File: config.mk
export PLATFORM = ihp-sg13g2
export DESIGN_NAME = change_dispenser
export DESIGN_NICKNAME = d
export VERILOG_FILES = /design/src/rtl/change_dispenser.sv
export SDC_FILE = /design/constraint.sdc
export NUM_CORES = 1
export LEC_CHECK = 0
export CAP_MARGIN = 20
export CORE_ASPECT_RATIO = 1.1
export CORE_MARGIN = 25
export CORE_UTILIZATION = 35
export DETAILED_ROUTE_END_ITERATION = 12
export DONT_BUFFER_PORTS = 1
export PLACE_DENSITY = 0.54
export SETUP_SLACK_MARGIN = 0.02
export SLEW_MARGIN = 10
export SYNTH_ARGS = -nofsm -noshare
export SYNTH_HDL_FRONTEND = slang
export SYNTH_SLANG_ARGS = --single-unit
File: constraint.sdc
create_clock -name clk_i -period 2.9 [get_ports clk_i]
set_clock_uncertainty 0.2 [all_clocks]
set_input_delay 0.145 -clock clk_i [delete_from_list [all_inputs] [get_ports clk_i]]
set_output_delay 0.145 -clock clk_i [all_outputs]
set_load 0.005 [all_outputs]
File: src/rtl/change_dispenser.sv
// Coin-tube payout sequencer: greedy largest-first selection, timed solenoid pulses.
// Optional per-tube coin counters are built when COIN_COUNT_EN is defined.
module change_dispenser #(
  parameter int D0           = 50,
  parameter int D1           = 25,
  parameter int D2           = 10,
  parameter int D3           = 5,
  parameter int PULSE_CYCLES = 250000,
  parameter int GAP_CYCLES   = 250000
) (
  input  logic        clk_i,
  input  logic        rst_i,
  input  logic        req_i,
  input  logic [7:0]  amount_i,
  input  logic [3:0]  empty_i,
`ifdef COIN_COUNT_EN
  input  logic        clr_cnt_i,
  output logic [31:0] count_o,
`endif
  output logic        busy_o,
  output logic [3:0]  coin_o,
  output logic        done_o,
  output logic        err_o,
  output logic [7:0]  rem_o
);

  localparam int MAX_CYC = (PULSE_CYCLES > GAP_CYCLES) ? PULSE_CYCLES : GAP_CYCLES;
  localparam int TW      = $clog2(MAX_CYC + 1);
  localparam logic [TW-1:0] PULSE_LOAD = TW'(PULSE_CYCLES - 1);
  localparam logic [TW-1:0] GAP_LOAD   = TW'(GAP_CYCLES - 1);

  typedef enum logic [2:0] {IDLE, SELECT, PULSE, GAP, DONE} state_t;

  state_t          state;
  logic [7:0]      remaining;
  logic [TW-1:0]   timer;
  logic            sel_found;
  logic [1:0]      sel_idx;
  logic [7:0]      sel_val;

  function automatic logic [7:0] denom(input int k);
    case (k)
      0:       return 8'(D0);
      1:       return 8'(D1);
      2:       return 8'(D2);
      default: return 8'(D3);
    endcase
  endfunction

  // Scan smallest to largest so the largest eligible denomination wins.
  // NOTE: every always_comb output gets a default first, otherwise a latch is inferred.
  always_comb begin
    sel_found = 1'b0;
    sel_idx   = 2'd0;
    sel_val   = 8'd0;
    for (int k = 3; k >= 0; k--) begin
      if (!empty_i[k] && denom(k) <= remaining) begin
        sel_found = 1'b1;
        sel_idx   = 2'(k);
        sel_val   = denom(k);
      end
    end
  end

  // NOTE: sequential state uses non-blocking assignments so all registers update together.
  always_ff @(posedge clk_i) begin
    if (rst_i) begin
      state     <= IDLE;
      remaining <= 8'd0;
      timer     <= '0;
      busy_o    <= 1'b0;
      coin_o    <= 4'b0000;
      done_o    <= 1'b0;
      err_o     <= 1'b0;
      rem_o     <= 8'd0;
    end else begin
      case (state)
        IDLE: begin
          if (req_i) begin
            remaining <= amount_i;
            err_o     <= 1'b0;
            rem_o     <= 8'd0;
            busy_o    <= 1'b1;
            state     <= SELECT;
          end
        end
        SELECT: begin
          if (sel_found) begin
            remaining <= remaining - sel_val;
            coin_o    <= 4'b0001 << sel_idx;
            timer     <= PULSE_LOAD;
            state     <= PULSE;
          end else begin
            done_o <= 1'b1;
            rem_o  <= remaining;
            err_o  <= |remaining;
            state  <= DONE;
          end
        end
        PULSE: begin
          if (timer == '0) begin
            coin_o <= 4'b0000;
            timer  <= GAP_LOAD;
            state  <= GAP;
          end else begin
            timer <= timer - TW'(1);
          end
        end
        GAP: begin
          if (timer == '0) state <= SELECT;
          else             timer <= timer - TW'(1);
        end
        DONE: begin
          done_o <= 1'b0;
          busy_o <= 1'b0;
          state  <= IDLE;
        end
        default: state <= IDLE;
      endcase
    end
  end

`ifdef COIN_COUNT_EN
  logic [7:0] cnt [4];

  // Saturating per-tube tallies, bumped on the SELECT->PULSE transition.
  always_ff @(posedge clk_i) begin
    if (rst_i || clr_cnt_i) begin
      for (int k = 0; k < 4; k++) cnt[k] <= 8'd0;
    end else if (state == SELECT && sel_found && cnt[sel_idx] != 8'hFF) begin
      cnt[sel_idx] <= cnt[sel_idx] + 8'd1;
    end
  end

  assign count_o = {cnt[3], cnt[2], cnt[1], cnt[0]};
`endif

endmodule

==> flow_metrics.env, run 1 <==
export IMPL_status="complete, no violations"
export IMPL_cts_resized=0
export IMPL_die_x_um=165
export IMPL_metal3_usage_pct=7.23
export IMPL_switching_share_pct=31.2
export IMPL_grt_max_degree=28
export IMPL_synth_area_per_cell_um2=15.1
export IMPL_finalInstanceArea_mm2=0.00566
export IMPL_antenna_left=0
export IMPL_setup_viol=0
export IMPL_min_period_over_period_pct=85.4
export IMPL_cts_sinks=44
export IMPL_route_detailed_drc=0
export IMPL_detail_route_wl_per_cell_um=26.3
export IMPL_drv_slew=0
export IMPL_busiest_layer="Metal2"
export IMPL_finalHoldViolCount=0
export IMPL_yosysWarnings=1
export IMPL_max_slew_margin_rel_pct=85.0
export IMPL_final_nets=421
export IMPL_hold_slack_ns=0.0915
export IMPL_synthMostInstantiatedCell="dfrbpq_1"
export IMPL_syn2layout_area_growth_pct=10.8
export IMPL_p_clk_share_pct=14.1
export IMPL_power_frac_comb_pct=32.5
export IMPL_ys_top_cells_by_count="44 x dfrbpq_1, 37 x nor2_1, 31 x a21oi_1"
export IMPL_maxCapViolations=0
export IMPL_synth_seq_cells=44
export IMPL_nWellTaps=0
export IMPL_vias=2590
export IMPL_gp_congestion=0.463
export IMPL_utilization_pct=39.6
export IMPL_stdcell_count=408
export IMPL_synth_distinct_cells=36
export IMPL_cp_max_fo=8
export IMPL_syn_area_mm2=0.00511
export IMPL_yosys_area_top_type="dfrbpq_1"
export IMPL_ys_flop_type="dfrbpq_1"
export IMPL_netSwitchingPower_w=0.000589
export IMPL_grt_usage_pct=5.02
export IMPL_use_metal4_pct=0
export IMPL_grt_antenna_before_repair=0
export IMPL_routed_wl_mm=10.7
export IMPL_htreeDepth=3
export IMPL_initial_utilization_pct=35.7
export IMPL_hp_class="in -> reg"
export IMPL_powerDensity_mw_per_mm2=333
export IMPL_fin_crit_ns=2.48
export IMPL_synth_top_area_share_pct=42.2
export IMPL_core_area_mm2=0.0143
export IMPL_die_area_mm2=0.0292
export IMPL_peakVddDrop_uv=3580
export IMPL_p_leak_nw=557
export IMPL_cts_tree="built"
export IMPL_cts_buffers=9
export IMPL_root_buffer="buf_4"
export IMPL_synth_seq_area_share_pct=42.2
export IMPL_seqPwrFrac_pct=53.5
export IMPL_clkLatencyLatePin_ns=0.24
export IMPL_grt_overflow_total=0
export IMPL_ios=30
export IMPL_drv_fanout=0
export IMPL_cp_required_ns=2.82
export IMPL_intPower_w=0.00130
export IMPL_dieHeight_um=177
export IMPL_layout_drive_gt1_share_pct=6.37
export IMPL_arrival_ns=2.39
export IMPL_cp_end_kind="flip-flop"
export IMPL_first_global_vias=2503
export IMPL_rows=33
export IMPL_use_metal2_pct=13.5
export IMPL_grt_pass1_wl_mm=16.5
export IMPL_postCtsSetupBuffers=0
export IMPL_io_buffers=0
export IMPL_viasPerCell=6.35
export IMPL_clock_path_buffers=2
export IMPL_max_freq_mhz=404
export IMPL_diodes=0
export IMPL_worst_pin_slew_ns=0.376
export IMPL_placedCellCount=378
export IMPL_drt_pass1_iter_count=4
export IMPL_grt_setup_unrepaired="false"
export IMPL_dpl_cell_area_mm2=0.00527
export IMPL_drt_iter0_drc=194
export IMPL_start_kind="flip-flop"
export IMPL_hpwl_mm=8.12
export IMPL_clkTransAtPathRegs_ns=0.05
export IMPL_synthCells=339
export IMPL_fin_setup_tns_ns=0
export IMPL_yosys_top_cells_area="dfrbpq_1 42%, a21oi_1 5.5%, nor2_1 5.3%, o21ai_1 5.0%, nor3_1 4.1%"
export IMPL_path_class="reg -> reg"
export IMPL_cts_hold_buf=13
## flip-flops by register name, indices dropped and copies added (netlist names)
register and count:
rem_o 8, done_o 1, coin_o 4, timer 18
busy_o 1, err_o 1, remaining 8, state 3
## power by group through the flow
stage | Sequential, W | Clock (W) | Combinational, W
6_report | 0.00101 | 0.000266 | 0.000613
3_3_place_gp | 0.00102 | 0 | 0.000587
2_1_floorplan | 0.000999 | 0 | 0.000505
4_1_cts | 0.00101 | 0.000280 | 0.000606
3_5_place_dp | 0.00102 | 0 | 0.000586
5_1_grt | 0.00102 | 0.000304 | 0.000682
## critical path: stages (launching register included)
cell and delay (ns):
dfrbpq_1 0.27, nor4_2 0.36, a21oi_2 0.23, a21oi_2 0.13, and4_1 0.28, nor2_1 0.10
buf_1 0.18, a22oi_1 0.11, dlygate4sd3_1 0.39, o21ai_1 0.05, a21oi_1 0.06
## cell usage in the layout (no fill, tap or decap), types with 3 or more instances in the layout
master / synthesis / layout
o21ai_1: 28 / 28
nor4_2: 5 / 5
dfrbpq_1: 44 / 44
buf_4: 1 / 9
a221oi_1: 5 / 5
or3_1: 3 / 3
and3_1: 4 / 4
nand2_1: 24 / 24
nor2_1: 37 / 37
and2_1: 19 / 19
or2_1: 6 / 6
nand3_1: 7 / 7
nor3_1: 23 / 23
inv_1: 14 / 18
dlygate4sd3_1: 0 / 13
buf_1: 6 / 16
nand3b_1: 8 / 8
mux2_1: 3 / 3
nand2b_1: 7 / 7
nor3_2: 3 / 3
a21o_1: 9 / 9
tiehi: 1 / 44
a22oi_1: 14 / 14
xor2_1: 4 / 4
nand4_1: 8 / 8
a21oi_1: 31 / 31
nand2_2: 4 / 4
## final timing paths
kind                startpoint            to  slack, ns  depth (start not counted)
setup reg to reg  remaining[5]  remaining[5]       0.42                         10
hold reg to reg       timer[5]      timer[5]       0.11                          2
setup / recovery  remaining[5]  remaining[5]       0.42                         10
hold / removal           req_i  remaining[7]       0.09                          4
## per-layer routing
layer,part of all wire (%),wire length (µm)
Metal2,55,5930
Metal3,40,4330
Metal4,4.5,481
Metal5,0,0
## stage by stage
step                      setup slack (ns)  power [W]
after floorplan                       1.18    0.00150
after global placement               0.738    0.00161
after detailed placement             0.705    0.00161
after CTS                            0.447    0.00190
after global routing                 0.299    0.00201
final                                0.424    0.00189
## cells by family after synthesis
group           count (synthesis)  share of synthesized area, %
flops                          44                          42.2
other cells                     1                         0.142
mux                             3                          1.07
simple gates                  166                          31.1
buf+inv                        31                          6.43
xor+xnor                        4                          1.14
compound gates                 90                          18.0
## cell type report
cell class                 instances  area [µm²]
fill                             928        8650
multi-input combinational        263        2620
sequential                        44        2160
timing repair buffer              29         328
tie                               44         319
clock buffer                       9         131
inverter                          15        87.1
clock inverter                     4        21.8
Note: power is estimated with default switching activity, not from simulation.
==> inputs of run 2 (changes only) <==
CORE_UTILIZATION = 56   (was 35)
PLACE_DENSITY = 0.78   (was 0.54)
==> flow_metrics.env, run 2 (synthesis gave the netlist of run 1 again) <==
export IMPL_status="complete, no violations"
export IMPL_io_buffers=0
export IMPL_grt_overflow_total=0
export IMPL_drt_pass1_iter_count=4
export IMPL_reg2reg_depth=11
export IMPL_cp_end_kind="flip-flop"
export IMPL_rows=26
export IMPL_grt_pass1_wl_mm=16.0
export IMPL_max_stage_delay_ns=0.37
export IMPL_postCtsSetupBuffers=0
export IMPL_max_freq_mhz=409
export IMPL_nFillCells=489
export IMPL_gp_congestion=0.485
export IMPL_regMostFlops="timer"
export IMPL_peakVddDrop_uv=2930
export IMPL_dpl_cell_area_mm2=0.00527
export IMPL_routed_wl_mm=9.92
export IMPL_finalInstanceArea_mm2=0.00566
export IMPL_max_slew_margin_rel_pct=84.5
export IMPL_crit_path_cell_trace="buf_1 > nor3_2 > nor2_1 > o21ai_1 > and4_1 > nor2_1 > buf_1 > o21ai_1 > nand2_1 > a21oi_1 > dlygate4sd3_1"
export IMPL_antenna_left=0
export IMPL_clkLatencyLatePin_ns=0.23
export IMPL_grt_setup_unrepaired="false"
export IMPL_drt_iter0_drc=227
export IMPL_ios=30
export IMPL_hp_class="in -> reg"
export IMPL_min_from="empty_i[0]"
export IMPL_die_area_mm2=0.0212
export IMPL_drv_fanout=0
export IMPL_layout_drive_gt1_share_pct=6.36
export IMPL_wl_metal3_mm=3.66
export IMPL_syn2layout_area_growth_pct=10.8
export IMPL_worst_pin_slew_ns=0.388
export IMPL_placedCellCount=379
export IMPL_path_delay_family="simple AND/OR/NAND/NOR gates"
export IMPL_viasPerCell=6.45
export IMPL_mostFrequentLayoutCells="44 x dfrbpq_1, 44 x tiehi, 37 x nor2_1"
export IMPL_die_x_um=141
export IMPL_route_detailed_drc=0
export IMPL_reg_top3="timer x18, rem_o x8, remaining x8"
export IMPL_grt_usage_pct=6.75
export IMPL_detail_route_wl_per_cell_um=24.3
export IMPL_vias=2638
export IMPL_clkTransAtPathRegs_ns=0.05
export IMPL_min_path_cells=4
export IMPL_path_class="reg -> reg"
export IMPL_htreeDepth=3
export IMPL_r2r_start="remaining[1]"
export IMPL_cp_max_fo=8
export IMPL_min_period_over_period_pct=84.2
export IMPL_maxCapViolations=0
export IMPL_worst_path_buf_inv=3
export IMPL_wl_metal2_mm=5.62
export IMPL_first_global_vias=2508
export IMPL_critPathSlowestCell="dlygate4sd3_1"
export IMPL_powerDensity_mw_per_mm2=331
export IMPL_fin_setup_tns_ns=0
export IMPL_initial_utilization_pct=57.6
export IMPL_drv_slew=0
export IMPL_cts_tree="built"
export IMPL_cts_buffers=9
export IMPL_clock_path_buffers=2
export IMPL_rr_endpoint="remaining[2]"
export IMPL_p_leak_nw=218
export IMPL_dieHeight_um=150
export IMPL_grt_antenna_before_repair=0
export IMPL_grt_max_degree=28
export IMPL_holdPathEnd="remaining[5]"
export IMPL_metal4_length_um=639
export IMPL_stdcell_count=409
export IMPL_final_nets=422
export IMPL_root_buffer="buf_4"
export IMPL_setup_viol=0
export IMPL_diodes=0
export IMPL_cts_sinks=44
export IMPL_regToRegSetupSlack_ns=0.46
export IMPL_largest_reg_flops=18
export IMPL_nWellTaps=0
export IMPL_fin_crit_ns=2.44
export IMPL_core_area_mm2=0.00887
export IMPL_start_kind="flip-flop"
export IMPL_cp_required_ns=2.82
export IMPL_finalHoldViolCount=0
export IMPL_arrival_ns=2.36
export IMPL_hpwl_mm=7.73
## run 2: changes by cell type in the layout (fill, tap and decap cells not counted), sizes merged
cell	before	now
buf	25	27
dlygate4sd3	13	12
## run 2: what timing repair did
action | 4_1_cts | 5_1_grt
resized for setup | 0 | 0
hold buffers | 12 | 0
hold endpoints to repair | 26 | 0
endpoints found under the setup margin | 0 | 0
## run 2: report_power, final
group          switching [W]  internal (W)
clock               0.000140      0.000118
combinational       0.000371      0.000235
sequential         0.0000645      0.000945
total               0.000575       0.00130
## run 2: per-stage QoR
step / setup slack (ns) / hold WS [ns] / utilization, % / total power, W
2_1_floorplan: 1.18 / 0.0623 / - / 0.00150
3_3_place_gp: 0.746 / 0.0153 / 59.5 / 0.00159
3_5_place_dp: 0.716 / 0.0137 / 59.5 / 0.00160
4_1_cts: 0.486 / 0.0170 / 63.4 / 0.00187
5_1_grt: 0.299 / 0.0252 / 63.8 / 0.00199
6_report: 0.458 / 0.0285 / 63.8 / 0.00187
## run 2: cell type report
type	count	area, µm²	area share (%)
clock buffer	9	131	2.31
timing repair buffer	30	327	5.77
sequential	44	2160	38.1
inverter	15	87.1	1.54
tie	44	319	5.64
clock inverter	4	21.8	0.385
multi-input combinational	263	2620	46.3
## run 2: routing by layer
| metal | vias up | GRT usage (%) | share of wire (%) |
|---|---|---|---|
| Metal2 | 1189 | 19.7 | 57 |
| Metal5 | - | 0 | 0 |
| Metal4 | 0 | 0 | 6.4 |
| Metal1 | 1340 | - | - |
| Metal3 | 109 | 8.77 | 37 |
## run 2: worst max-delay path by stage
stage	start	to	slack [ns]	depth (start not counted)
6_report	remaining[1]	remaining[2]	0.46	11
5_1_grt	remaining[1]	remaining[2]	0.30	11
4_1_cts	remaining[1]	remaining[2]	0.49	11
3_5_place_dp	remaining[1]	timer[7]	0.72	10
3_3_place_gp	remaining[1]	timer[12]	0.75	10
2_1_floorplan	remaining[1]	timer[13]	1.18	9
## run 2: worst reg2reg max path, stage delays in order (launching register included)
cell and delay, ns:
dfrbpq_1 0.21, buf_1 0.19, nor3_2 0.17, nor2_1 0.07, o21ai_1 0.26, and4_1 0.36
nor2_1 0.11, buf_1 0.16, o21ai_1 0.08, nand2_1 0.07, a21oi_1 0.07, dlygate4sd3_1 0.37
==> inputs of run 3 (changes only) <==
clock period = 2.5 ns   (was 2.9 ns; I/O delays follow)
==> flow_metrics.env, run 3 (synthesis gave the netlist of run 1 again) <==
export IMPL_grt_overflow_total=0
export IMPL_ios=30
export IMPL_viasPerCell=6.45
export IMPL_io_buffers=0
export IMPL_dieHeight_um=150
export IMPL_setup_viol=0
export IMPL_max_freq_mhz=435
export IMPL_rows=26
export IMPL_peakVddDrop_uv=2360
export IMPL_clock_path_buffers=2
export IMPL_drt_pass1_iter_count=4
export IMPL_wl_metal3_mm=3.76
export IMPL_fin_setup_tns_ns=0
export IMPL_drv_fanout=0
export IMPL_placedCellCount=380
export IMPL_antenna_left=0
export IMPL_worst_pin_slew_ns=0.406
export IMPL_finalHoldViolCount=0
export IMPL_clkLatencyLatePin_ns=0.22
export IMPL_root_buffer="buf_4"
export IMPL_first_global_vias=2500
export IMPL_arrival_ns=2.20
export IMPL_critPathSlowestCell="dlygate4sd3_1"
export IMPL_htreeDepth=3
export IMPL_grt_usage_pct=6.77
export IMPL_regMostFlops="timer"
export IMPL_powerDensity_mw_per_mm2=384
export IMPL_route_detailed_drc=0
export IMPL_routed_wl_mm=10.2
export IMPL_regToRegSetupSlack_ns=0.20
export IMPL_largest_reg_flops=18
export IMPL_cts_buffers=9
export IMPL_clkTransAtPathRegs_ns=0.04
export IMPL_layout_drive_gt1_share_pct=7.06
export IMPL_hpwl_mm=7.60
export IMPL_grt_pass1_wl_mm=16.1
export IMPL_grt_max_degree=28
export IMPL_final_nets=424
export IMPL_syn2layout_area_growth_pct=11.4
export IMPL_cts_tree="built"
export IMPL_status="complete, no violations"
export IMPL_path_delay_family="buffers and inverters"
export IMPL_reg_top3="timer x18, rem_o x8, remaining x8"
export IMPL_vias=2649
export IMPL_cp_required_ns=2.40
export IMPL_cts_sinks=44
export IMPL_worst_path_buf_inv=4
export IMPL_drv_slew=0
export IMPL_fin_crit_ns=2.30
export IMPL_crit_path_cell_trace="buf_1 > inv_4 > nor2_1 > o21ai_1 > and4_2 > nor2_1 > buf_1 > a22oi_1 > dlygate4sd3_1 > o21ai_1 > a21oi_1"
export IMPL_die_x_um=141
export IMPL_stdcell_count=411
export IMPL_detail_route_wl_per_cell_um=24.7
export IMPL_mostFrequentLayoutCells="44 x dfrbpq_1, 44 x tiehi, 37 x nor2_1"
export IMPL_start_kind="flip-flop"
export IMPL_maxCapViolations=0
export IMPL_metal4_length_um=896
export IMPL_p_leak_nw=223
export IMPL_path_class="reg -> reg"
export IMPL_wl_metal2_mm=5.46
export IMPL_hp_class="in -> reg"
export IMPL_min_period_over_period_pct=92.0
export IMPL_initial_utilization_pct=57.6
export IMPL_gp_congestion=0.485
export IMPL_cp_max_fo=8
export IMPL_core_area_mm2=0.00887
export IMPL_nWellTaps=0
export IMPL_grt_antenna_before_repair=0
export IMPL_max_stage_delay_ns=0.40
export IMPL_diodes=0
export IMPL_cp_end_kind="flip-flop"
export IMPL_max_slew_margin_rel_pct=83.8
export IMPL_die_area_mm2=0.0212
export IMPL_grt_setup_unrepaired="false"
export IMPL_drt_iter0_drc=292
[run 3: worst paths after layout]
kind / from / end / cells past startpoint
setup / recovery: remaining[4] / remaining[5] / 11
hold / removal: empty_i[0] / remaining[5] / 6
setup reg to reg: remaining[4] / remaining[5] / 11
hold reg to reg: busy_o / busy_o / 2
[run 3: metrics by stage]
step	setup WS, ns	util [%]	total power (W)	instance area, µm²	hold slack, ns
3_5_place_dp	0.340	59.6	0.00186	5280	-0.00580
4_1_cts	0.0898	63.7	0.00218	5650	0.0806
2_1_floorplan	0.778	-	0.00175	5420	0.0423
6_report	0.201	64.2	0.00219	5690	0.101
3_3_place_gp	0.398	59.6	0.00185	5280	-0.00907
5_1_grt	0.0552	64.2	0.00232	5690	0.108
[run 3: where the power goes]
| group | switching, W | total (W) | internal, W |
|---|---|---|---|
| clock network | 0.000155 | 0.000292 | 0.000137 |
| logic | 0.000431 | 0.000714 | 0.000282 |
| registers | 0.0000824 | 0.00118 | 0.00110 |
| total | 0.000669 | 0.00219 | 0.00152 |
[run 3: repair_timing]
action	CTS	global route
setup buffers	0	1
setup endpoints to repair	0	2
hold endpoints to repair	26	0
hold buffers	13	0
resized for setup	0	2
[run 3: worst register-to-register path, stage delays in order (launching register included)]
cell,delay [ns]
dfrbpq_1,0.23
buf_1,0.19
inv_4,0.07
nor2_1,0.05
o21ai_1,0.24
and4_2,0.33
nor2_1,0.08
buf_1,0.17
a22oi_1,0.12
dlygate4sd3_1,0.40
o21ai_1,0.05
a21oi_1,0.07
[run 3: final cells by class]
cell class | count | area (µm²)
inverter | 15 | 87.1
clock buffer | 9 | 131
tie | 44 | 319
fill | 463 | 3180
sequential | 44 | 2160
timing repair buffer | 32 | 352
clock inverter | 4 | 21.8
multi-input combinational | 263 | 2630
[run 3: per-layer routing]
metal,global-route usage (%),up-vias,part of all wire [%]
Metal5,0,-,0.35
Metal4,0.382,5,8.8
Metal2,19.7,1191,54
Metal1,-,1339,-
Metal3,8.50,114,37
